--- src/rtl/jk_reg_bank_if.sv ---
// jk_reg_bank_if: control, data and status bundle for jk_reg_bank
interface jk_reg_bank_if #(parameter int WIDTH = 4);
  logic             en;
  logic [1:0]       mode;
  logic [WIDTH-1:0] j;
  logic [WIDTH-1:0] k;
  logic [WIDTH-1:0] d;
  logic             ser_in;
  logic [WIDTH-1:0] q;
  logic [WIDTH-1:0] qb;
  logic             tc;
  logic             chg;
  modport master (output en, mode, j, k, d, ser_in, input q, qb, tc, chg);
  modport slave (input en, mode, j, k, d, ser_in, output q, qb, tc, chg);
endinterface

--- src/rtl/jk_reg_bank.sv ---
// jk_reg_bank: WIDTH-cell JK/load/count/shift register bank with tc and chg flags; count-up mode built only when JK_REG_BANK_COUNT_EN is defined
module jk_reg_bank #(
  parameter int             WIDTH   = 4,
  parameter logic [WIDTH-1:0] RST_VAL = {WIDTH{1'b0}}
) (
  input logic          clk,
  input logic          rst,
  jk_reg_bank_if.slave bus
);
  logic [WIDTH-1:0] q_q, q_d, qb_q, qb_d, nx, jk, shl, cnt;
  logic             tc_q, tc_d, chg_q, chg_d, wrap;
  always_comb begin
    jk    = (bus.j & ~q_q) | (~bus.k & q_q);
    shl   = (q_q << 1) | WIDTH'(bus.ser_in);
`ifdef JK_REG_BANK_COUNT_EN
    cnt   = q_q + WIDTH'(1);
    wrap  = &q_q;
`else
    cnt   = q_q;
    wrap  = 1'b0;
`endif
    nx    = bus.mode == 2'b00 ? jk : bus.mode == 2'b01 ? bus.d : bus.mode == 2'b10 ? cnt : shl;
    q_d   = rst ? RST_VAL : bus.en ? nx : q_q;
    qb_d  = ~q_d;
    tc_d  = !rst && bus.en && bus.mode == 2'b10 && wrap;
    chg_d = !rst && bus.en && nx != q_q;
  end
  always_ff @(posedge clk) begin
    q_q   <= q_d;
    qb_q  <= qb_d;
    tc_q  <= tc_d;
    chg_q <= chg_d;
  end
  assign bus.q   = q_q;
  assign bus.qb  = qb_q;
  assign bus.tc  = tc_q;
  assign bus.chg = chg_q;
endmodule

--- src/flat_wrapper.sv ---
// flat-port wrapper written by rule: the top's interface ports become plain ports
module jk_reg_bank_flat 
#(
  parameter int             WIDTH   = 4,
  parameter logic [WIDTH-1:0] RST_VAL = {WIDTH{1'b0}}
)
  (clk, rst, bus_en, bus_mode, bus_j, bus_k, bus_d, bus_ser_in, bus_q, bus_qb, bus_tc, bus_chg);
  jk_reg_bank_if #(.WIDTH(WIDTH)) bus_i ();
  input logic clk;
  input logic rst;
  input wire logic [$bits(bus_i.en)-1:0] bus_en;
  input wire logic [$bits(bus_i.mode)-1:0] bus_mode;
  input wire logic [$bits(bus_i.j)-1:0] bus_j;
  input wire logic [$bits(bus_i.k)-1:0] bus_k;
  input wire logic [$bits(bus_i.d)-1:0] bus_d;
  input wire logic [$bits(bus_i.ser_in)-1:0] bus_ser_in;
  output wire logic [$bits(bus_i.q)-1:0] bus_q;
  output wire logic [$bits(bus_i.qb)-1:0] bus_qb;
  output wire logic [$bits(bus_i.tc)-1:0] bus_tc;
  output wire logic [$bits(bus_i.chg)-1:0] bus_chg;
  assign bus_i.en = bus_en;
  assign bus_i.mode = bus_mode;
  assign bus_i.j = bus_j;
  assign bus_i.k = bus_k;
  assign bus_i.d = bus_d;
  assign bus_i.ser_in = bus_ser_in;
  assign bus_q = bus_i.q;
  assign bus_qb = bus_i.qb;
  assign bus_tc = bus_i.tc;
  assign bus_chg = bus_i.chg;
  jk_reg_bank #(.WIDTH(WIDTH), .RST_VAL(RST_VAL)) u_core (.clk(clk), .rst(rst), .bus(bus_i));
endmodule
--- config.mk ---
export PLATFORM = ihp-sg13g2
export DESIGN_NAME = jk_reg_bank_flat
export DESIGN_NICKNAME = d
export VERILOG_FILES = /design/src/rtl/jk_reg_bank_if.sv /design/src/rtl/jk_reg_bank.sv /design/src/flat_wrapper.sv
export SDC_FILE = /design/constraint.sdc
export NUM_CORES = 1
export LEC_CHECK = 0
export BUFFER_PORTS_ARGS = -buffer_cell sg13g2_buf_4
export CAP_MARGIN = 15
export CORE_AREA = 20 20 83 86
export CTS_CLUSTER_DIAMETER = 30
export DETAILED_ROUTE_END_ITERATION = 7
export DIE_AREA = 0 0 103 106
export SLEW_MARGIN = 25
export SYNTH_ARGS = -nofsm -noshare
export SYNTH_HDL_FRONTEND = slang
export SYNTH_SLANG_ARGS = --single-unit
--- constraint.sdc ---
create_clock -name clk -period 2.5 [get_ports clk]
set_input_delay 0.75 -clock clk [delete_from_list [all_inputs] [get_ports clk]]
set_output_delay 0.75 -clock clk [all_outputs]
set_load 0.01 [all_outputs]
Word level (Yosys, flattened, before mapping)
Cells that the tools add are included.
{ "classes": {"shifts": 0, "n_addsub": 0, "multipliers": 0, "magnitude_cmp": 0, "n_mux": 5, "eq_ne": 3, "bitwise": 7, "n_div": 0, "reduce_logical": 4} }
{ "ops": {"columns": ["op", "count"], "rows": [
  ["$mux 4", 5],
  ["$not 4->4", 3],
  ["$and 4x4->4", 2],
  ["$ne 4x4->1", 1],
  ["$or 4x1->4", 1],
  ["$or 4x4->4", 1],
  ["$eq 2x1->1 const B", 1],
  ["$eq 2x2->1 const B", 1],
  ["$logic_and 1x1->1", 2],
  ["$logic_not 2->1", 1],
  ["$logic_not 1->1", 1]
]} }
{ "totals": {"romBits": 0, "output_inout_bits": 10, "reg_bits": 9, "mem_bits_rw": 0, "elab_cells": 22, "mem_count": 0, "inputBits": 18, "latch_bits": 0} }

Longest topological paths before layout
Gate-level depths: netlist of the first run.
{ "logic_depth": {"ltp_word": 7, "depth_mapped": 6, "mapped_depth_nobuf": 5} }

Least setup slack after synthesis of the first run
OpenSTA, ideal clock, no wires.
{ "synth_path": {"path_type": "input to register", "from": "input port bus_mode[1]", "to": "register u_core.q_q[3] (netlist: u_core.bus.q[3])", "stages": 6, "slack_ps": 1121, "required_ps": 2381, "t_arrival_ps": 1260, "n_path_buf": 1, "setup_time_ps": 119, "path_cell_list": "buf_8 nand2b_1 a221oi_1 a21oi_1 a21oi_2 nor2b_1"} }
{ "synth_via": {"elab_chain_cells": 6} }
{ "synth_lines": {"columns": ["element", "line", "source"], "rows": [
  ["from (decl)", "flat_wrapper.sv:12", "input wire logic [$bits(bus_i.mode)-1:0] bus_mode;"],
  ["$eq 2x2->1", "jk_reg_bank.sv:22", "nx = bus.mode == 2'b00 ? jk : bus.mode == 2'b01 ? bus.d : bus.mode == 2'b10 ? cnt : shl;"],
  ["$mux 4 (2 in a row)", "jk_reg_bank.sv:22", null],
  ["$mux 4 *", "jk_reg_bank.sv:22", null],
  ["$mux 4 * (2 in a row)", "jk_reg_bank.sv:23", "q_d = rst ? RST_VAL : bus.en ? nx : q_q;"],
  ["via u_core.q_d[3]", "jk_reg_bank.sv:10", "logic [WIDTH-1:0] q_q, q_d, qb_q, qb_d, nx, jk, shl, cnt;"],
  ["to (signal assigned)", "jk_reg_bank.sv:29", "q_q <= q_d;"],
  ["to (decl)", "jk_reg_bank.sv:10", null]
]} }
Mark *: on every way through the listed nets, which the timed path passes. The rest lies on a longest branch.

Worst setup path in the final report of the first run
{ "layout_path": {"from": "input port bus_mode[1]", "to": "register u_core.q_q[2] (netlist: u_core.bus.q[2])"} }
The elaborated chain is that of the path after synthesis.

==> impl_metrics.csv, run 1 <==
group,metric,value,unit
outcome,run_status,"complete, no violations",
grt,antenna_found_initial,0,
clock_network,path_clk_slew,0.06,ns
sta,fin_crit_sh,0.547,
synth,seq_area_frac_synth,0.367,
place,numPortBuffers,26,
clock_network,cts_hold_buf,0,
clock_network,cts_setup_buffers,0,
synth,synth.avg_cell_area,14.8,um2
sta,fin_skew,0.00597,ns
power,power_density,205,nW/um2
clock_network,insertion_delay,0.15,ns
setup_path,critical_path.max_fanout,7,
synth,synth_top_area_frac,0.367,
sta,setup_viol,0,
setup_path,critPathCaptureType,"register",
power,power.leakage,142,nW
clock_network,root_buffer,"buf_2",
setup_path,r2r_slack,1.48,ns
drt,vias,609,
synth,post_synth_inst_count,81,
synth,netlist_area,1200,um2
setup_path,path_class,"in2reg",
grt,grt-ovfl-total,0,
final_layout,final_nets,139,
clock_network,clockBufferDepth,2,
sta,tightest_slew,0.158,ns
drt,via_per_inst,5.08,
drt,remaining_drc_errors,0,
setup_path,cp_num_buf_inv,2,
power,power_frac_seq,0.607,
synth,postSynthRegisterBits,9,
grt,grt_pass1_wl,4170,um
die,ios,28,
setup_path,crit_end,"u_core.bus.q[2]",
clock_network,clock-sinks,9,
setup_path,cp.arrival,1.40,ns
setup_path,max_stage_delay,0.13,ns
final_layout,syn_to_final_growth,34.9,%
setup_path,start_kind,"input pin",
place,place.gp.congestion,0.483,
die,coreArea,3770,um2
die,fp.dieArea,10900,um2
die,start_util,0.318,
synth,yosys.area.top_type,"dfrbpq_1",
setup_path,r2r_cells,6,
min_path,hold_class,"reg2reg",
final_layout,drive_gt1_frac,0.267,
clock_network,htreeDepth,1,
power,p_total,0.000331,W
place,hpwl,2220,um
min_path,hold_depth,3,
grt,grt.total_usage,0.0354,
sta,grt_setup_unrepaired,"no",
clock_network,cts_buffers,3,
synth,synthTopCellsByArea,"dfrbpq_1 37%, a21oi_1 6.0%, a221oi_1 6.0%, buf_8 5.9%, nand2b_1 5.3%",
final_layout,num_antenna_cells,0,
sta,drv_slew,0,
sta,drv_fanout,0,
synth,synth_cell_types,25,
setup_path,cp_cell_sequence,"buf_4, buf_1, and2_1, a22oi_1, o21ai_1, mux2_1, nor2b_1",
clock_network,cts_tree,"done",
power,combPwrFrac,0.227,
synth,yosys_warnings,1,
sta,fin_crit,1.37,ns
drt,wl_per_cell,21.4,um
power,power_switching,0.0000657,W
power,power_frac_clock,0.166,
setup_path,crit_slowest_cell,"buf_1",
power,intPower,0.000266,W
drt,ant_nets,0,
setup_path,r2r_end,"u_core.bus.chg",
power,p_sw_frac,0.198,
sta,setup-tns-final,0,ns
die,rows,16,
die,die_y,106,um
setup_path,cp_num_cells,7,
power,irDropWorstVdd,0.903,mV
grt,grt_pass1_vias,634,
run,cap_violations,0,
drt,drt-total-wl,2560,um
drt,drtIter0Drc,21,
setup_path,r2r-start,"u_core.bus.q[2]",
setup_path,cp.required,2.53,ns
grt,grt_max_degree,9,
drt,dr.pass1.iters,4,
die,nWellTaps,0,
setup_path,worstSetupStartpoint,"bus_mode[1]",
setup_path,critPathTopFamily,"buffers and inverters",
die,dieWidth,103,um
clock_network,cts.repair.resized,0,
sta,relSlewSlack,0.937,
sta,fmax,731,MHz
sta,timing_hold_violations_final,0,
[layout make-up]
cell class | count | area (um2)
fillers | 251 | 2150
multi-input cells | 59 | 621
flip-flops and latches | 9 | 441
repair buffers | 32 | 421
tie cells | 10 | 72.6
inverters | 6 | 32.7
clock buffers | 3 | 27.2
clock inverters | 1 | 5.44
[registers in the layout, indices dropped and copies added (netlist names)]
register / cells
u_core.bus.chg: 1
u_core.bus.qb: 4
u_core.bus.q: 4
[logic make-up after synthesis]
group	Yosys count	synth area share
muxes	3	0.0483
and+or+nand+nor	31	0.224
DFF	9	0.367
other	2	0.0121
buffers and inverters	11	0.104
xor gates and xnor gates	4	0.0483
AOI/OAI and AO/OA	21	0.196
[worst register-to-register path, stage by stage (launching register included)]
cell	delay [ns]
dfrbpq_1	0.23
buf_1	0.18
mux2_2	0.16
xnor2_1	0.09
nand2_1	0.07
a22oi_1	0.09
a21oi_1	0.09
[synth_stat cells]
master and n:
dfrbpq_1 9, a21oi_1 8, nand2b_1 7, inv_1 6, nor2b_1 6, a221oi_1 5, nand2_1 5, nor2_1 4
xnor2_1 4, a22oi_1 3, buf_8 3, nand3_1 3, a21o_1 2, and2_1 2, mux2_2 2, nor3_1 2
o21ai_1 2, a21oi_2 1, buf_1 1, buf_4 1, mux2_1 1, nand3b_1 1, or2_1 1, tiehi 1
tielo 1
[worst min-delay path by stage]
stage	start	end	slack, ns
3_5_place_dp	u_core.bus.q[3]	u_core.bus.qb[3]	0.42
6_report	u_core.bus.q[3]	u_core.bus.qb[3]	0.43
5_1_grt	u_core.bus.q[3]	u_core.bus.qb[3]	0.48
2_1_floorplan	u_core.bus.q[1]	u_core.bus.q[1]	0.38
4_1_cts	u_core.bus.q[3]	u_core.bus.qb[3]	0.44
3_3_place_gp	u_core.bus.q[3]	u_core.bus.qb[3]	0.41
[power by group through the flow]
stage | sequential [W] | clock (W) | combinational (W)
floorplan | 0.000206 | 0 | 0.0000419
global placement | 0.000204 | 0 | 0.0000746
detailed placement | 0.000204 | 0 | 0.0000756
CTS | 0.000201 | 0.0000588 | 0.0000759
global route | 0.000202 | 0.0000640 | 0.0000833
finish | 0.000201 | 0.0000549 | 0.0000753
[cell usage in the layout, fill, tap and decap left out, types with 2 or more instances in the layout]
| cell | instances |
|---|---|
| and2_1 | 2 |
| a221oi_1 | 5 |
| buf_1 | 6 |
| dfrbpq_1 | 9 |
| nand2b_1 | 7 |
| nor2b_1 | 6 |
| xnor2_1 | 4 |
| nor2_1 | 4 |
| buf_2 | 3 |
| nor3_1 | 2 |
| a21o_1 | 2 |
| buf_4 | 26 |
| a21oi_1 | 8 |
| nand3_1 | 3 |
| o21ai_1 | 2 |
| nand2_1 | 5 |
| a22oi_1 | 3 |
| tiehi | 9 |
| mux2_2 | 2 |
| inv_1 | 7 |
[layer usage]
metal / up-vias / wire, um / share of wire / track usage
Metal1: 350 / - / - / -
Metal2: 257 / 1530 / 0.60 / 0.0998
Metal3: 2 / 1030 / 0.40 / 0.0497
Metal4: 0 / 5 / 0.0020 / 0
Metal5: - / 0 / 0 / 0
[stage by stage]
step	hold slack, ns	util	worst slack (ns)	instances	instance area (um2)
final	0.434	0.429	1.13	120	1620
after global routing	0.481	0.429	1.08	120	1620
after CTS	0.435	0.429	1.13	120	1620
after detailed placement	0.419	0.421	0.967	116	1590
after global placement	0.406	0.421	1.02	116	1590
after floorplan	0.380	-	1.12	89	1260
Power figures use the tool's default switching activity.
==> run 2, diff against run 1 <==
Settings changed: ABC_AREA set to 1.
Clock period 2.5 ns to 1.2 ns, I/O delays scaled along.
==> run 2 against run 1 <==
Net effect: non-clock buffer count fell by 6; via count fell by 0.16%; critical path depth rose by 2; largest power group unchanged.
==> impl_metrics.csv, run 2 <==
group,metric,value,unit
drt,vias,608,
final_layout,drive_gt1_frac,0.270,
power,irDropWorstVdd,2.12,mV
final_layout,mostFrequentLayoutCells,"26 x buf_4, 25 x nand2_1, 12 x inv_1, 12 x nand3_1",
place,place.gp.congestion,0.541,
final_layout,fin_cells,126,
synth,synth.top_cells.by_count,"25 x nand2_1, 12 x nand3_1, 11 x inv_1, 9 x dfrbpq_1, 9 x nor2_1",
sta,fmax,1050,MHz
sta,setup_viol,0,
place,hpwl,2000,um
die,dieWidth,103,um
final_layout,final_cell_area,1520,um2
drt,ant_nets,0,
clock_network,root_buffer,"buf_2",
outcome,run_status,"complete, no violations",
grt,grt_pass1_wl,3830,um
setup_path,r2r_slack,0.29,ns
clock_network,path_clk_slew,0.06,ns
final_layout,num_antenna_cells,0,
clock_network,cts_buffers,3,
clock_network,insertion_delay,0.16,ns
die,die_y,106,um
place,numPortBuffers,26,
synth,synth_top_area_frac,0.416,
clock_network,cts_setup_buffers,0,
setup_path,start_kind,"input pin",
sta,tightest_slew,0.121,ns
min_path,hold_class,"in2reg",
power,power_density,451,nW/um2
setup_path,path_class,"in2reg",
synth,synthTopCellsByArea,"dfrbpq_1 42%, nand2_1 17%, nand3_1 10%, nor2_1 6.2%, inv_1 5.7%",
sta,fin_skew,0.00532,ns
clock_network,cts_tree,"done",
setup_path,worstSetupStartpoint,"bus_mode[0]",
synth,synth_most_common_cell,"nand2_1",
drt,drt-total-wl,2340,um
sta,fin_crit_sh,0.797,
synth,synth.avg_cell_area,11.9,um2
grt,grt_pass1_vias,638,
drt,via_per_inst,4.83,
sta,drv_slew,0,
synth,dominantRegCellSynth,"dfrbpq_1",
drt,drtIter0Drc,51,
setup_path,r2r-start,"u_core.bus.q[3]",
clock_network,htreeDepth,1,
setup_path,cp.required,1.26,ns
setup_path,r2r_cells,10,
grt,grt-ovfl-total,0,
sta,timing_hold_violations_final,0,
clock_network,cts_hold_buf,0,
die,ios,28,
setup_path,critPathCaptureType,"register",
sta,drv_fanout,0,
synth,synth_cell_types,16,
sta,setup-tns-final,0,ns
clock_network,clockBufferDepth,2,
grt,grt.total_usage,0.0326,
power,p_total,0.000686,W
synth,netlist_area,1060,um2
final_layout,layout_commonest_cell,"buf_4",
die,fp.dieArea,10900,um2
sta,grt_setup_unrepaired,"no",
drt,dr.pass1.iters,4,
setup_path,critical_path.max_fanout,8,
min_path,min-delay-start,"bus_en",
place,dp.cells,122,
clock_network,cts.repair.resized,0,
die,rows,16,
synth,postSynthRegisterBits,9,
drt,remaining_drc_errors,0,
run,cap_violations,0,
sta,fin_crit,0.957,ns
grt,antenna_found_initial,0,
grt,grt_max_degree,9,
synth,seq_area_frac_synth,0.416,
synth,post_synth_inst_count,89,
final_layout,syn_to_final_growth,43.5,%
die,coreArea,3770,um2
sta,relSlewSlack,0.952,
drt,wl_per_cell,18.5,um
die,nWellTaps,0,
final_layout,final_nets,145,
place,placed_cell_area,1490,um2
die,start_util,0.281,
synth,yosys.area.top_type,"dfrbpq_1",
min_path,hold_depth,2,
clock_network,clock-sinks,9,
power,power.leakage,145,nW
setup_path,cp.arrival,1.02,ns
synth,yosys_warnings,1,
sta,whs,0.368,ns
## run 2: cell count changes after synthesis, sizes merged, moves of 3 or more
| cell | previous run | this run |
|---|---|---|
| inv | 6 | 14 |
| a22oi | 3 | 0 |
| mux2 | 3 | 0 |
| a21oi | 9 | 6 |
| nor2b | 6 | 2 |
| xnor2 | 4 | 0 |
| o21ai | 2 | 5 |
| buf | 5 | 1 |
| nor2 | 4 | 10 |
| nand3 | 3 | 12 |
| nand2 | 5 | 26 |
| nand2b | 7 | 1 |
| a221oi | 5 | 0 |
## run 2: power breakdown
group,switching [W],internal (W)
combinational,0.0000652,0.0000722
sequential,0.0000107,0.000418
clock,0.0000680,0.0000522
total,0.000144,0.000542
## run 2: path summary, 6_finish.rpt
kind,end
max,u_core.bus.chg
min,u_core.bus.q[3]
max reg2reg,u_core.bus.chg
min reg2reg,u_core.bus.q[0]
## run 2: worst max-delay path: stages
cell     delay, ns
buf_4         0.08
nor2_2        0.12
nand3_1       0.13
nand3_1       0.08
nand2_1       0.06
nand2_1       0.04
nand2_1       0.05
nor2_1        0.06
nor2b_1       0.03
## run 2: per-layer routing
layer / vias to the layer above / global-route usage / share of wire / wire length (um)
Metal5: - / 0 / 0 / 0
Metal2: 248 / 0.0800 / 0.49 / 1150
Metal3: 12 / 0.0540 / 0.49 / 1150
Metal1: 348 / - / - / -
Metal4: 0 / 0 / 0.016 / 38
## run 2: area by class of cell
type	instances	area, um2
clock inverters	1	5.44
repair buffers	26	377
multi-input cells	63	515
flip-flops and latches	9	441
fillers	261	2250
clock buffers	3	27.2
inverters	14	81.6
tie cells	10	72.6
## run 2: cell families after synthesis
group | count (synthesis) | share of synthesized area
other cells | 2 | 0.0137
compound gates | 11 | 0.0942
flops | 9 | 0.416
simple gates | 52 | 0.392
buf+inv | 15 | 0.0839
## run 2: through the flow
stage | util | worst slack [ns]
finish | 0.403 | 0.243
global route | 0.403 | 0.152
CTS | 0.403 | 0.254
detailed placement | 0.394 | 0.0708
global placement | 0.394 | 0.0941
floorplan | - | 0.260
==> run 3, diff against run 2 <==
Settings changed: ABC_AREA 1 to 0.
Clock period 1.2 ns to 1 ns, I/O delays scaled along.
==> run 3 against run 2 <==
Net effect: wire length up 23%; die area unchanged; setup slack worse by 0.16 ns; clock power up 18%; sequential share of layout area down 3.5 points; sequential power up 19%; combinational power up 50%; first-iteration DRC count up 51%; non-clock buffer count up 16; final cell count up 3.2%; critical endpoint unchanged; highest routed layer unchanged.
==> impl_metrics.csv, run 3 (synthesis gave the netlist of run 1 again) <==
group,metric,value,unit
grt,grt_pass1_wl,4540,um
setup_path,critPathCaptureType,"register",
clock_network,cts_buffers,3,
setup_path,critical_path.max_fanout,6,
outcome,run_status,"complete, no violations",
grt,grt_max_degree,9,
drt,wl_metal4,51,um
min_path,hold_class,"in2reg",
setup_path,cp_cell_sequence,"buf_1, buf_1, or2_1, o21ai_1, a221oi_1, a21oi_1, a21oi_1",
sta,drv_fanout,0,
final_layout,drive_gt1_frac,0.285,
grt,antenna_found_initial,0,
die,die_y,106,um
drt,metal2Wirelength,1760,um
die,dieWidth,103,um
clock_network,root_buffer,"buf_2",
setup_path,path_class,"reg2reg",
drt,drtIter0Drc,77,
sta,fmax,1090,MHz
die,fp.dieArea,10900,um2
final_layout,fillCellCount,243,
die,ios,28,
sta,grt_setup_unrepaired,"no",
setup_path,critPathTopFamily,"compound AO/OA/AOI/OAI gates",
die,nWellTaps,0,
clock_network,cts_tree,"done",
drt,via_per_inst,5.24,
drt,wl_per_cell,22.1,um
die,coreArea,3770,um2
power,p_total,0.000858,W
sta,fin_crit,0.915,ns
drt,drt-total-wl,2870,um
final_layout,mostFrequentLayoutCells,"26 x buf_4, 13 x buf_1, 9 x tiehi",
sta,drv_slew,0,
final_layout,layout_commonest_cell,"buf_4",
final_layout,num_antenna_cells,0,
place,place.gp.congestion,0.499,
clock_network,cts_hold_buf,0,
place,placed_cell_area,1660,um2
sta,setup_viol,0,
clock_network,insertion_delay,0.16,ns
drt,metal3_length,1060,um
power,power_density,491,nW/um2
setup_path,max_stage_delay,0.22,ns
sta,relSlewSlack,0.934,
sta,timing_hold_violations_final,0,
clock_network,clockBufferDepth,2,
drt,dr.pass1.iters,4,
clock_network,clock-sinks,9,
sta,whs,0.287,ns
setup_path,crit_slowest_cell,"dfrbpq_2",
grt,grt-ovfl-total,0,
run,cap_violations,0,
min_path,hold_depth,2,
die,start_util,0.318,
drt,ant_nets,0,
setup_path,cp.required,1.05,ns
final_layout,final_nets,149,
power,irDropWorstVdd,4.36,mV
clock_network,path_clk_slew,0.06,ns
setup_path,cp.arrival,0.97,ns
setup_path,r2r_cells,7,
power,power.leakage,137,nW
final_layout,syn_to_final_growth,45.3,%
sta,fin_crit_sh,0.915,
setup_path,cp_num_cells,7,
clock_network,htreeDepth,1,
sta,fin_skew,0.0101,ns
drt,vias,681,
drt,remaining_drc_errors,0,
sta,tightest_slew,0.166,ns
place,hpwl,2480,um
final_layout,final_cell_area,1750,um2
setup_path,start_kind,"register",
grt,grt_pass1_vias,645,
die,rows,16,
grt,grt.total_usage,0.0390,
setup_path,cp_num_buf_inv,2,
place,numPortBuffers,26,
==> run 3: through the flow <==
step           cells  setup WS, ns  TNS (ns)   util
4_1_cts          125      0.000460         0  0.448
5_1_grt          130       0.00188         0  0.463
2_1_floorplan     89        0.0710         0      -
6_report         130        0.0848         0  0.463
3_3_place_gp     121       -0.0107   -0.0185  0.439
3_5_place_dp     121       -0.0377   -0.0910  0.439
==> run 3: where the power goes <==
group	internal, W	switching [W]
logic	0.000122	0.0000842
clock network	0.0000626	0.0000784
registers	0.000497	0.0000141
==> run 3: final timing paths <==
kind                   start         endpoint  slack (ns)
max          u_core.bus.q[2]   u_core.bus.chg        0.08
min                      rst  u_core.bus.q[1]        0.29
max reg2reg  u_core.bus.q[2]   u_core.bus.chg        0.08
min reg2reg  u_core.bus.q[1]  u_core.bus.q[1]        0.43
==> run 3: timing repair <==
item                       CTS  global route
gates resized for setup      0             3
setup endpoints to repair    0             4
setup buffers                0             5
==> run 3: worst register-to-register path, stage delays in order, from the launching register on <==
cell and delay [ns]:
dfrbpq_2 0.22, buf_1 0.10, buf_1 0.07, or2_1 0.11, o21ai_1 0.09, a221oi_1 0.08
a21oi_1 0.08, a21oi_1 0.06
==> run 3: layout make-up <==
| type | instances | area (um2) | share of cell area |
|---|---|---|---|
| Inverter | 6 | 32.7 | 0.0187 |
| Timing Repair Buffer | 42 | 543 | 0.311 |
| Multi-Input combinational cell | 59 | 621 | 0.356 |
| Tie cell | 10 | 72.6 | 0.0416 |
| Sequential cell | 9 | 445 | 0.255 |
| Clock buffer | 3 | 27.2 | 0.0156 |
| Clock inverter | 1 | 5.44 | 0.00312 |
==> run 3: routing by layer <==
| layer | share of wire | global-route usage |
|---|---|---|
| Metal2 | 0.61 | 0.114 |
| Metal5 | 0 | 0 |
| Metal4 | 0.018 | 0 |
| Metal3 | 0.37 | 0.0513 |
